[src/rtl/ex2_mul_combine_if.sv]
// EX1->EX2 partial-product handshake bundle and the EX2 result channel.
// master drives partial products and accepts results; slave is the combiner.
interface ex2_mul_combine_if #(
  parameter int unsigned RD_W   = 5,
  parameter int unsigned DATA_W = 32
);
  logic              in_valid;
  logic              in_ready;
  logic [1:0]        in_op;
  logic [RD_W-1:0]   in_rd;
  logic [DATA_W-1:0] in_hh;
  logic [DATA_W-1:0] in_hl;
  logic [DATA_W-1:0] in_lh;
  logic [DATA_W-1:0] in_ll;
  logic [DATA_W-1:0] in_comp;
  logic              out_valid;
  logic              out_ready;
  logic [RD_W-1:0]   out_rd;
  logic [DATA_W-1:0] out_result;

  modport master (
    output in_valid, in_op, in_rd, in_hh, in_hl, in_lh, in_ll, in_comp, out_ready,
    input  in_ready, out_valid, out_rd, out_result
  );

  modport slave (
    input  in_valid, in_op, in_rd, in_hh, in_hl, in_lh, in_ll, in_comp, out_ready,
    output in_ready, out_valid, out_rd, out_result
  );
endinterface

[src/rtl/ex2_mul_combine.sv]
// EX2 multiplier combine: reduces EX1 partial products to a 64-bit product and picks the
// MUL.W / MULH.W / MULH.WU word through a two-stage elastic pipeline.
module ex2_mul_combine #(
  parameter int unsigned RD_W   = 5,
  parameter int unsigned DATA_W = 32
) (
  input logic               clk,
  input logic               aresetn,
  input logic               flush,
  ex2_mul_combine_if.slave  bus
);

  localparam int unsigned HalfW = DATA_W / 2;
  localparam int unsigned ProdW = 2 * DATA_W;
  localparam logic [1:0]  OpMulH  = 2'b01;
  localparam logic [1:0]  OpMulHU = 2'b10;

  // Stage A
  logic              a_valid_q;
  logic [1:0]        a_op_q;
  logic [RD_W-1:0]   a_rd_q;
  logic [DATA_W-1:0] a_hh_q;
  logic [DATA_W-1:0] a_ll_q;
  logic [DATA_W-1:0] a_comp_q;
  logic [DATA_W:0]   a_mid_q;

  // Stage B doubles as the output register
  logic              b_valid_q;
  logic [RD_W-1:0]   out_rd_q;
  logic [DATA_W-1:0] out_result_q;

  logic              b_adv;
  logic              a_adv;
  logic              in_ready;
  logic              in_fire;
  logic [DATA_W:0]   mid_d;
  logic [ProdW-1:0]  full;
  logic [DATA_W-1:0] result_d;

  always_comb begin
    b_adv    = ~b_valid_q | bus.out_ready;
    a_adv    = a_valid_q & b_adv;
    in_ready = ~a_valid_q | b_adv;
    in_fire  = bus.in_valid & in_ready & ~flush;
    mid_d    = {1'b0, bus.in_hl} + {1'b0, bus.in_lh};
  end

  // Cross terms sit HalfW bits up; the 33-bit mid keeps its carry.
  always_comb begin
    full = {a_hh_q, {DATA_W{1'b0}}}
         + {{(DATA_W - HalfW - 1){1'b0}}, a_mid_q, {HalfW{1'b0}}}
         + {{DATA_W{1'b0}}, a_ll_q};
    case (a_op_q)
      OpMulH:  result_d = full[ProdW-1:DATA_W] - a_comp_q;
      OpMulHU: result_d = full[ProdW-1:DATA_W];
      default: result_d = full[DATA_W-1:0];
    endcase
  end

  always_ff @(posedge clk or negedge aresetn) begin
    if (!aresetn) begin
      a_valid_q    <= 1'b0;
      b_valid_q    <= 1'b0;
      out_rd_q     <= '0;
      out_result_q <= '0;
    end else if (flush) begin
      // Output data is left untouched so an empty stage keeps its last value.
      a_valid_q <= 1'b0;
      b_valid_q <= 1'b0;
    end else begin
      if (b_adv) begin
        b_valid_q <= a_valid_q;
      end
      if (a_adv) begin
        out_rd_q     <= a_rd_q;
        out_result_q <= result_d;
      end
      if (in_ready) begin
        a_valid_q <= bus.in_valid;
      end
    end
  end

  always_ff @(posedge clk) begin
    if (in_fire) begin
      a_op_q   <= bus.in_op;
      a_rd_q   <= bus.in_rd;
      a_hh_q   <= bus.in_hh;
      a_ll_q   <= bus.in_ll;
      a_comp_q <= bus.in_comp;
      a_mid_q  <= mid_d;
    end
  end

  assign bus.in_ready   = in_ready;
  assign bus.out_valid  = b_valid_q;
  assign bus.out_rd     = out_rd_q;
  assign bus.out_result = out_result_q;

endmodule

[src/flat_wrapper.sv]
// flat-port wrapper written by rule: the top's interface ports become plain ports
module ex2_mul_combine_flat 
#(
  parameter int unsigned RD_W   = 5,
  parameter int unsigned DATA_W = 32
)
  (clk, aresetn, flush, bus_in_valid, bus_in_op, bus_in_rd, bus_in_hh, bus_in_hl, bus_in_lh, bus_in_ll, bus_in_comp, bus_out_ready, bus_in_ready, bus_out_valid, bus_out_rd, bus_out_result);
  ex2_mul_combine_if #(.RD_W(RD_W), .DATA_W(DATA_W)) bus_i ();
  input logic clk;
  input logic aresetn;
  input logic flush;
  input wire logic [$bits(bus_i.in_valid)-1:0] bus_in_valid;
  input wire logic [$bits(bus_i.in_op)-1:0] bus_in_op;
  input wire logic [$bits(bus_i.in_rd)-1:0] bus_in_rd;
  input wire logic [$bits(bus_i.in_hh)-1:0] bus_in_hh;
  input wire logic [$bits(bus_i.in_hl)-1:0] bus_in_hl;
  input wire logic [$bits(bus_i.in_lh)-1:0] bus_in_lh;
  input wire logic [$bits(bus_i.in_ll)-1:0] bus_in_ll;
  input wire logic [$bits(bus_i.in_comp)-1:0] bus_in_comp;
  input wire logic [$bits(bus_i.out_ready)-1:0] bus_out_ready;
  output wire logic [$bits(bus_i.in_ready)-1:0] bus_in_ready;
  output wire logic [$bits(bus_i.out_valid)-1:0] bus_out_valid;
  output wire logic [$bits(bus_i.out_rd)-1:0] bus_out_rd;
  output wire logic [$bits(bus_i.out_result)-1:0] bus_out_result;
  assign bus_i.in_valid = bus_in_valid;
  assign bus_i.in_op = bus_in_op;
  assign bus_i.in_rd = bus_in_rd;
  assign bus_i.in_hh = bus_in_hh;
  assign bus_i.in_hl = bus_in_hl;
  assign bus_i.in_lh = bus_in_lh;
  assign bus_i.in_ll = bus_in_ll;
  assign bus_i.in_comp = bus_in_comp;
  assign bus_i.out_ready = bus_out_ready;
  assign bus_in_ready = bus_i.in_ready;
  assign bus_out_valid = bus_i.out_valid;
  assign bus_out_rd = bus_i.out_rd;
  assign bus_out_result = bus_i.out_result;
  ex2_mul_combine #(.RD_W(RD_W), .DATA_W(DATA_W)) u_core (.clk(clk), .aresetn(aresetn), .flush(flush), .bus(bus_i));
endmodule
[config.mk]
export PLATFORM = asap7
export DESIGN_NAME = ex2_mul_combine_flat
export DESIGN_NICKNAME = d
export VERILOG_FILES = /design/src/rtl/ex2_mul_combine_if.sv /design/src/rtl/ex2_mul_combine.sv /design/src/flat_wrapper.sv
export SDC_FILE = /design/constraint.sdc
export NUM_CORES = 1
export LEC_CHECK = 0
export BUFFER_PORTS_ARGS = -buffer_cell BUFx2_ASAP7_75t_R
export CORE_MARGIN = 1
export CORE_UTILIZATION = 40
export CORNER = TC
export DETAILED_ROUTE_END_ITERATION = 6
export PLACE_DENSITY = 0.58
export SKIP_CTS_REPAIR_TIMING = 1
export SYNTH_ARGS = -nofsm -noshare
export SYNTH_HDL_FRONTEND = slang
export SYNTH_SLANG_ARGS = --single-unit
[constraint.sdc]
# times in ps, capacitances in fF
create_clock -name clk -period 1400 [get_ports clk]
set_clock_uncertainty 20 [all_clocks]
set_input_delay 280 -clock clk [delete_from_list [all_inputs] [get_ports clk]]
set_output_delay 280 -clock clk [all_outputs]
set_load 5 [all_outputs]
Yosys cells after proc, flatten, opt, wreduce, memory -nomap -nowiden
Cells that the tools add are included.
{"block": "totals", "latchBits": 0, "output_inout_bits": 39, "register_bits": 175, "in_bits": 172, "memories": 0, "romBits": 0, "ramBits": 0}
{"block": "op_classes", "shifts": 0, "muxes": 5, "addsub": 4, "multipliers": 0, "reduce_logical": 3, "n_bitwise": 8, "n_lt_le_gt_ge": 0, "div_mod_pow": 0, "n_eq_ne": 2}
{"operator": "$add 64x32->64", "n": 1}
{"operator": "$add 64x49->64", "n": 1}
{"operator": "$pmux 32 s2", "n": 1}
{"operator": "$add 32x32->33", "n": 1}
{"operator": "$sub 32x32->32", "n": 1}
{"operator": "$mux 1", "n": 4}
{"operator": "$reduce_bool 2->1", "n": 2}
{"operator": "$and 1x1->1", "n": 3}
{"operator": "$not 1->1", "n": 3}
{"operator": "$eq 2x1->1 const B", "n": 1}
{"operator": "$eq 2x2->1 const B", "n": 1}
{"operator": "$or 1x1->1", "n": 2}
{"operator": "$reduce_and 2->1", "n": 1}

Depth between registers and ports, before layout
Gate-level depths: netlist of run 1.
{"block": "depth", "depth_word": 5, "ltp_mapped": 21, "ltp_nobuf": 21}

Worst setup path before layout of run 1
Ideal clock, no wire load.
{"block": "synth_timing", "path_kind": "in2reg", "start": "input bus_in_lh[0]", "end": "register u_core.a_mid_q[30]", "path_stages": 21, "setup_slack_ps": 557.3, "setup_time_ps": 18.2, "path_buffers": 0, "arrival_time_ps": 804.5, "cell_sequence": "AND2x2 -> FAx1 -> INVx1 -> FAx1 -> INVx1 -> FAx1 -> INVx1 -> MAJx2 -> MAJx2 -> AO21x1 -> OA21x2 -> AND2x2 -> OA22x2 -> AO21x1 -> AO21x1 -> AO221x1 -> AO221x1 -> AO21x1 -> AO21x1 -> XOR2x2 -> OA21x2"}
{"block": "synth_via", "elab_chain_len": 1}
{"item": "start: declaration", "line_no": "flat_wrapper.sv:17", "text": "input wire logic [$bits(bus_i.in_lh)-1:0] bus_in_lh;"}
{"item": "$add 32x32->33", "line_no": "ex2_mul_combine.sv:45", "text": "mid_d = {1'b0, bus.in_hl} + {1'b0, bus.in_lh};"}
{"item": "end signal: assignment", "line_no": "ex2_mul_combine.sv:91", "text": "a_mid_q <= mid_d;"}
{"item": "end: declaration", "line_no": "ex2_mul_combine.sv:25", "text": "logic [DATA_W:0] a_mid_q;"}
No other way between the ends.
A chain may end at the register's enable or synchronous reset.

Final worst setup path of run 1
Same ends and word-level chain as after synthesis.

==> results.json, run 1 <==
{
  "status": "finished clean",
  "ys_seq_area_frac": 0.243,
  "cts_tree": "done",
  "synth-main-ff-cell": "DFFHQNx1",
  "final.period_utilization": 0.587,
  "num_rows": 87,
  "clock-sinks": 175,
  "dpl_cell_area_um2": 240,
  "leakagePower_nw": 192,
  "multi_input_area_um2": 158,
  "die_x_um": 25.7,
  "vias": 16800,
  "hp-class": "register to register",
  "cpPeakStageDelay_ps": 41,
  "preCtsSetupSlack_ps": 484,
  "die_area_um2": 659,
  "cts_buffers": 17,
  "coreArea_um2": 554,
  "setup_viol": 0,
  "yosysUniqueCellTypes": 47,
  "drc_errors": 0,
  "async_reset_ff_frac": 0.223,
  "cts.path.max_buffers": 2,
  "wirelength_um": 5560,
  "grt_usage": 0.101,
  "antennaDiodeCount": 0,
  "rsz0062_at_grt": "false",
  "dp_hpwl_um": 4590,
  "netlist_area_um2": 224,
  "antenna_left": 0,
  "start_util": 0.404,
  "arrival_ps": 866,
  "gr-total-overflow": 0,
  "tns_ps": 0,
  "end_kind": "register",
  "peakVddDrop_uv": 1540,
  "slowest_stage": "AO221x1",
  "drtIter0Drc": 335,
  "fin_area_um2": 249,
  "yosys_warnings": 1,
  "die_h_um": 25.7,
  "final_nets": 2147,
  "dr.pass1.iters": 5,
  "viasPerCell": 7.80,
  "period_minus_slack_ps": 822,
  "grt_pass1_wl_um": 8460,
  "maxCapViolCount": 0,
  "routedWlPerCell_um": 2.58,
  "powerDensity_mw_per_mm2": 3900,
  "drv_slew": 0,
  "cts.htree.levels": 4,
  "syn_to_final_growth_pct": 11.1,
  "pin_count": 211,
  "clock_latency_ps": 85,
  "cts-root-buf": "BUFx8",
  "setup_slack_ps": 578,
  "slew_headroom": 0.208,
  "avgSynthCellArea_um2": 0.125,
  "drive_above_1_share": 0.444,
  "synth_cells": 1788,
  "critPathMostFrequentCell": "AO21x1",
  "worst_pin_slew_ps": 253,
  "seq_area_um2": 54.4,
  "io_buffers": 210,
  "path_cells": "BUFx2, AND2x2, FAx1, INVx1, FAx1, INVx1, FAx1, INVx1, MAJx2, MAJx2, AO21x1, OA21x2, AND2x2, OA22x2, AO21x1, AO21x1, AO221x1, AO221x1, AO21x1, AO21x1, XOR2x2, OA21x2",
  "cp-start-kind": "input pin",
  "grt_pass1_vias": 15600,
  "path_max_fanout": 3,
  "gp_congestion": 0.606,
  "yosys_register_bits": 175,
  "required_ps": 1444,
  "path_class": "input pin to register",
  "clk_pin_slew_ps": 15,
  "fill_cells": 2996,
  "hold_viol": 0,
  "grt_max_degree": 105,
  "max_freq_mhz": 1220
}
## cell usage in the layout (no fill, tap or decap), drive strengths merged, types with 43 or more instances in the layout
cell,instances
NAND2,84
OA21,94
MAJ,58
BUF,232
AO221,44
OR2,60
OA211,47
OR3,43
NOR2,125
DFFHQN,136
AND4,52
AND3,51
INV,121
AND2,146
AO21,209
XNOR2,68
XOR2,112
## power by group
| part | leakage, nW | switching, mW | total [mW] | internal [mW] |
|---|---|---|---|---|
| sequential | 38.4 | 0.0397 | 0.233 | 0.194 |
| clock | 10.9 | 0.0744 | 0.165 | 0.0909 |
| combinational | 142 | 0.289 | 0.572 | 0.283 |
| total | 192 | 0.403 | 0.971 | 0.567 |
## cell type report
class,count,area share
Multi-Input combinational cell,1408,0.635
Sequential cell,175,0.219
Timing Repair Buffer,214,0.0639
Clock buffer,18,0.0220
Tap cell,174,0.0204
Inverter,115,0.0202
Clock inverter,14,0.0133
Tie cell,39,0.00686
## cell usage after synthesis, drive strengths merged (13+ instances only)
cell type / n / share of area
AO21: 209 / 0.082
AND2: 146 / 0.057
DFFHQN: 136 / 0.18
NOR2: 125 / 0.049
INV: 115 / 0.022
XOR2: 112 / 0.080
OA21: 94 / 0.043
BUF: 89 / 0.030
NAND2: 84 / 0.033
XNOR2: 68 / 0.049
OR2: 60 / 0.023
MAJ: 58 / 0.034
AND4: 52 / 0.024
AND3: 51 / 0.020
OA211: 47 / 0.024
AO221: 44 / 0.029
OR3: 43 / 0.017
AOI21: 39 / 0.020
DFFASRHQN: 39 / 0.066
OAI21: 37 / 0.019
OR4: 19 / 0.0087
AO211: 15 / 0.016
AOI211: 13 / 0.010
## worst paths after layout
kind | start | endpoint | slack, ps | depth (start not counted)
worst min register to register | u_core.bus.out_result[0] | u_core.bus.out_result[0] | 38 | 1
min in group asynchronous | aresetn | u_core.bus.out_rd[3] | 205 | 1
worst max register to register | u_core.a_ll_q[17] | u_core.bus.out_result[26] | 709 | 19
max in group asynchronous | aresetn | u_core.bus.out_result[25] | 1107 | 1
worst min-delay path | u_core.bus.out_result[0] | u_core.bus.out_result[0] | 38 | 1
worst max-delay path | bus_in_lh[0] | u_core.a_mid_q[30] | 578 | 22
## sequential cells by signal, summed over array words and instances, names as in the netlist
| register | flops |
|---|---|
| u_core.a_ll_q | 32 |
| u_core.a_hh_q | 32 |
| u_core.bus.out_rd | 5 |
| u_core.bus.out_valid | 1 |
| u_core.a_mid_q | 33 |
| u_core.a_comp_q | 32 |
| u_core.a_rd_q | 5 |
| u_core.bus.out_result | 32 |
| u_core.a_valid_q | 1 |
| u_core.a_op_q | 2 |
## worst max-delay path: cells and delay by family
| kind | cells | cell delay [ps] |
|---|---|---|
| buffers and inverters | 4 | 77 |
| AOI/OAI and AO/OA | 10 | 283 |
| adders and majority gates | 5 | 148 |
| and+or+nand+nor | 2 | 42 |
| xor gates and xnor gates | 1 | 33 |
## metrics by stage
step	hold WS (ps)	total power, mW	instances	utilization
finish	38.1	0.971	2157	0.449
CTS	38.8	0.973	2157	0.449
detailed placement	39.5	0.808	2125	0.433
global route	39.7	1.00	2157	0.449
global placement	38.2	0.804	2125	0.433
floorplan	36.0	0.722	1826	-
## layer usage
| metal | wire length, um | GRT usage |
|---|---|---|
| M2 | 2270 | 0.228 |
| M3 | 2730 | 0.206 |
| M4 | 392 | 0.0318 |
| M5 | 171 | 0.0269 |
| M6 | 0 | 0 |
| M7 | 0 | 0 |
## logic make-up (layout without fill, tap and decap cells)
| family | after synthesis | after routing | synth area share |
|---|---|---|---|
| fa+ha+maj | 63 | 63 | 0.0385 |
| buf+inv | 204 | 361 | 0.0521 |
| flops | 175 | 175 | 0.243 |
| simple gates | 603 | 603 | 0.246 |
| other cells | 1 | 39 | 0.000195 |
| xor+xnor | 180 | 180 | 0.129 |
| compound gates | 562 | 562 | 0.291 |
No activity file was read; power rests on OpenSTA's default activity.
==> run 2, diff against run 1 <==
==> constraint.sdc (replaced) <==
# times in ps, capacitances in fF
create_clock -name clk -period 790 [get_ports clk]
set_clock_uncertainty 20 [all_clocks]
set_input_delay 158 -clock clk [delete_from_list [all_inputs] [get_ports clk]]
set_output_delay 158 -clock clk [all_outputs]
set_load 5 [all_outputs]
==> run 2 against run 1 <==
Net effect:
- utilization is 0.060 points lower
- count of clock-buffer cells in the layout increased by 2
- combinational power increased by 77%
- largest cell class unchanged
==> results.json, run 2 (synthesized netlist as in run 1, its figures left out) <==
{
  "fin_area_um2": 248,
  "required_ps": 831,
  "power.total_mw": 1.71,
  "arrival_ps": 739,
  "instances_no_fill": 2169,
  "path_class": "register to register",
  "fin_util": 0.448,
  "grt_pass1_wl_um": 8430,
  "gr-total-overflow": 0,
  "coreArea_um2": 554,
  "final_nets": 2159,
  "worst_pin_slew_ps": 215,
  "hold_viol": 0,
  "final_common_cell": "BUFx2",
  "seq_area_um2": 54.4,
  "drive_above_1_share": 0.447,
  "slowest_stage": "DFFHQNx1",
  "antennaDiodeCount": 0,
  "rsz0062_at_grt": "false",
  "grt_max_degree": 65,
  "dpl_cell_area_um2": 241,
  "clock-sinks": 175,
  "hold_ws_ps": 38.9,
  "drtIter0Drc": 450,
  "preCtsSetupSlack_ps": 13.3,
  "cts_buffers": 17,
  "peakVddDrop_uv": 2810,
  "max_freq_mhz": 1430,
  "cts_tree": "done",
  "end_kind": "register",
  "clock_latency_ps": 96,
  "die_x_um": 25.7,
  "grt_usage": 0.101,
  "regMostFlops": "u_core.a_mid_q",
  "die_h_um": 25.7,
  "clk_pin_slew_ps": 15,
  "period_minus_slack_ps": 698,
  "powerDensity_mw_per_mm2": 6890,
  "antenna_left": 0,
  "setup_slack_ps": 91.6,
  "multi_input_area_um2": 158,
  "setup_viol": 0,
  "final.period_utilization": 0.884,
  "io_buffers": 210,
  "die_area_um2": 659,
  "wirelength_um": 5590,
  "syn_to_final_growth_pct": 10.9,
  "worstHoldPathCells": 1,
  "start_util": 0.404,
  "place_inst": 2137,
  "path_cells": "INVx1, FAx1, MAJx2, OA221x2, AO211x2, AO21x1, AND3x1, OR3x1, FAx1, INVx1, MAJx2, MAJx2, AO31x2, AO21x1, AO221x1, AO221x1, XNOR2x2, AO21x1, OA21x2",
  "reg2reg_depth": 19,
  "viasPerCell": 7.83,
  "vias": 17000,
  "path_max_fanout": 6,
  "drc_errors": 0,
  "grt_pass1_vias": 15600,
  "leakagePower_nw": 193,
  "fill_cells": 2966,
  "tns_ps": 0,
  "routedWlPerCell_um": 2.58,
  "num_rows": 87,
  "cp-start-kind": "register",
  "dr.pass1.iters": 4,
  "maxCapViolCount": 0,
  "slew_headroom": 0.328,
  "dp_hpwl_um": 4650,
  "pin_count": 211,
  "largest_reg_flops": 33,
  "hp-class": "register to register",
  "cts.path.max_buffers": 2,
  "drv_slew": 0,
  "status": "finished clean",
  "cpPeakStageDelay_ps": 62,
  "cts-root-buf": "BUFx8",
  "final_cell_mix": "BUFx2 (211), AO21x1 (208), AND2x2 (145)",
  "cts.htree.levels": 4,
  "gp_congestion": 0.611
}
[run 2: cell count changes in the layout (fill, tap and decap cells not counted), sizes merged]
| cell | delta |
|---|---|
| BUF | +14 |
| CKINVDC | -6 |
| INV | +4 |
[run 2: worst paths after layout]
check                                         startpoint                         to  slack (ps)
worst max-delay path                   u_core.a_ll_q[17]  u_core.bus.out_result[26]          92
worst min-delay path            u_core.bus.out_result[0]   u_core.bus.out_result[0]          39
worst max register to register         u_core.a_ll_q[17]  u_core.bus.out_result[26]          92
worst min register to register  u_core.bus.out_result[0]   u_core.bus.out_result[0]          39
max in group asynchronous                        aresetn  u_core.bus.out_result[21]         620
min in group asynchronous                        aresetn   u_core.bus.out_result[1]          82
[run 2: final cells by class]
| type | count | share of cell area |
|---|---|---|
| inverters | 115 | 0.0202 |
| well taps | 174 | 0.0204 |
| clock buffers | 20 | 0.0231 |
| clock inverters | 12 | 0.00651 |
| multi-input cells | 1408 | 0.635 |
| flip-flops and latches | 175 | 0.219 |
| tie cells | 39 | 0.00686 |
| repair buffers | 226 | 0.0684 |
[run 2: critical path: cells and delay by family (launching register included)]
family	cells	cell delay, ps
AO/OA/AOI/OAI	9	276
XOR/XNOR	1	31
adder cells (fa/ha/maj)	5	167
buffers and inverters	2	46
flip-flops	1	62
AND/OR/NAND/NOR	2	64
[run 2: power by group]
group	switching, mW	internal [mW]
logic	0.513	0.502
clock network	0.122	0.162
registers	0.0698	0.343
total	0.705	1.01
[run 2: metal layers]
metal  wire (um)  part of all wire  global-route usage
M7             0                 0                   0
M6             0                 0                   0
M5           202             0.036              0.0320
M4           410             0.073              0.0273
M3          2720              0.49               0.203
M2          2250              0.40               0.231
==> run 3, diff against run 2 <==
--- a/config.mk
+++ b/config.mk
@@ -11,6 +11,7 @@
 export CORNER = TC
 export DETAILED_ROUTE_END_ITERATION = 6
 export PLACE_DENSITY = 0.58
+export REMOVE_ABC_BUFFERS = 1
 export SKIP_CTS_REPAIR_TIMING = 1
 export SYNTH_ARGS = -nofsm -noshare
 export SYNTH_HDL_FRONTEND = slang
==> run 3 against run 2 <==
Net effect:
- setup slack lost 1.8 ps
- combinational power is essentially flat
- fmax shrank 0.26%
- global-route usage is essentially flat
==> results.json, run 3 (synthesized netlist as in run 1, its figures left out) <==
{
  "drv_slew": 0,
  "path_class": "register to register",
  "final.period_utilization": 0.886,
  "cp-start-kind": "register",
  "multi_input_area_um2": 158,
  "hp-class": "register to register",
  "path_max_fanout": 9,
  "drtIter0Drc": 366,
  "reg2reg_slack_ps": 90,
  "antenna_left": 0,
  "largest_reg_flops": 33,
  "regMostFlops": "u_core.a_mid_q",
  "die_area_um2": 659,
  "final_common_cell": "BUFx2",
  "end_kind": "register",
  "wirelength_um": 5590,
  "cts-root-buf": "BUFx8",
  "die_x_um": 25.7,
  "dp_hpwl_um": 4540,
  "grt_usage": 0.101,
  "cts.htree.levels": 4,
  "fill_cells": 2941,
  "coreArea_um2": 554,
  "status": "finished clean",
  "vias": 17100,
  "viasPerCell": 7.90,
  "die_h_um": 25.7,
  "hold_ws_ps": 38.4,
  "seq_area_um2": 54.4,
  "cts.path.max_buffers": 2,
  "io_buffers": 210,
  "clock_latency_ps": 113,
  "slew_headroom": 0.261,
  "maxCapViolCount": 0,
  "final_nets": 2152,
  "cts_buffers": 17,
  "gr-total-overflow": 0,
  "powerDensity_mw_per_mm2": 6950,
  "arrival_ps": 736,
  "drc_errors": 0,
  "num_rows": 87,
  "antennaDiodeCount": 0,
  "pin_count": 211,
  "dr.pass1.iters": 6,
  "period_minus_slack_ps": 700,
  "grt_pass1_vias": 15500,
  "gp_congestion": 0.602,
  "grt_max_degree": 64,
  "clock-sinks": 175,
  "max_freq_mhz": 1430,
  "cts_tree": "done",
  "rsz0062_at_grt": "false",
  "leakagePower_nw": 192,
  "power.total_mw": 1.73,
  "syn_to_final_growth_pct": 11.2,
  "final_cell_mix": "BUFx2 (210), AO21x1 (208), AND2x2 (145)",
  "drive_above_1_share": 0.445,
  "clk_pin_slew_ps": 18,
  "fin_util": 0.449,
  "routedWlPerCell_um": 2.59,
  "start_util": 0.404,
  "peakVddDrop_uv": 3220,
  "grt_pass1_wl_um": 8450,
  "hold_viol": 0,
  "required_ps": 825,
  "worst_pin_slew_ps": 236,
  "setup_viol": 0
}
-- run 3: changes by cell type in the layout (fill, tap and decap cells not counted), sizes merged --
| cell | change |
|---|---|
| INV | -3 |
| CKINVDC | +5 |
| BUF | -9 |
-- run 3: metrics by stage --
| step | cells | TNS [ps] | cell area [um^2] | setup slack (ps) |
|---|---|---|---|---|
| floorplan | 1737 | -27608 | 219 | -263 |
| global placement | 2130 | 0 | 240 | 6.04 |
| detailed placement | 2130 | 0 | 240 | 4.01 |
| CTS | 2162 | 0 | 249 | 92.4 |
| global route | 2162 | 0 | 249 | 76.2 |
| finish | 2162 | 0 | 249 | 89.8 |
-- run 3: worst paths after layout --
kind	from	endpoint	cells after the start
min in group asynchronous	aresetn	u_core.bus.out_result[16]	1
worst max register to register	u_core.a_mid_q[23]	u_core.bus.out_result[22]	14
worst min register to register	u_core.a_ll_q[13]	u_core.bus.out_result[13]	3
max in group asynchronous	aresetn	u_core.bus.out_result[9]	1
worst min-delay path	u_core.a_ll_q[13]	u_core.bus.out_result[13]	3
worst max-delay path	u_core.a_mid_q[23]	u_core.bus.out_result[22]	14
-- run 3: layer usage --
layer | track usage | routed length, um | up-vias | share of wire
M1 | - | - | 6647 | -
M2 | 0.244 | 2390 | 9433 | 0.43
M3 | 0.195 | 2610 | 845 | 0.47
M4 | 0.0269 | 411 | 161 | 0.073
M5 | 0.0280 | 183 | 2 | 0.033
M6 | 0 | 0 | 0 | 0
M7 | 0 | 0 | - | 0
-- run 3: worst max-delay path, stage by stage (launching register included) --
cell and delay [ps]:
DFFHQNx1 79, XOR2x2 61, AND4x1 57, OA211x2 34, AO21x1 16, OR3x1 46
OR5x1 39, AND4x1 34, AND3x1 52, AND4x1 51, AO221x1 38, AO221x1 30
XNOR2x2 39, OA211x2 33, AOI21x1 14
-- run 3: where the power goes --
group          leakage [nW]  switching [mW]  internal, mW  total, mW
Sequential             38.4          0.0704         0.342      0.413
Combinational           143           0.513         0.500       1.01
Clock                  11.3           0.132         0.172      0.304
-- run 3: area by class of cell --
class	instances	area share
Tap cell	174	0.0204
Timing Repair Buffer	219	0.0649
Clock buffer	18	0.0231
Tie cell	39	0.00685
Multi-Input combinational cell	1408	0.634
Sequential cell	175	0.219
Inverter	115	0.0202
Clock inverter	14	0.0121
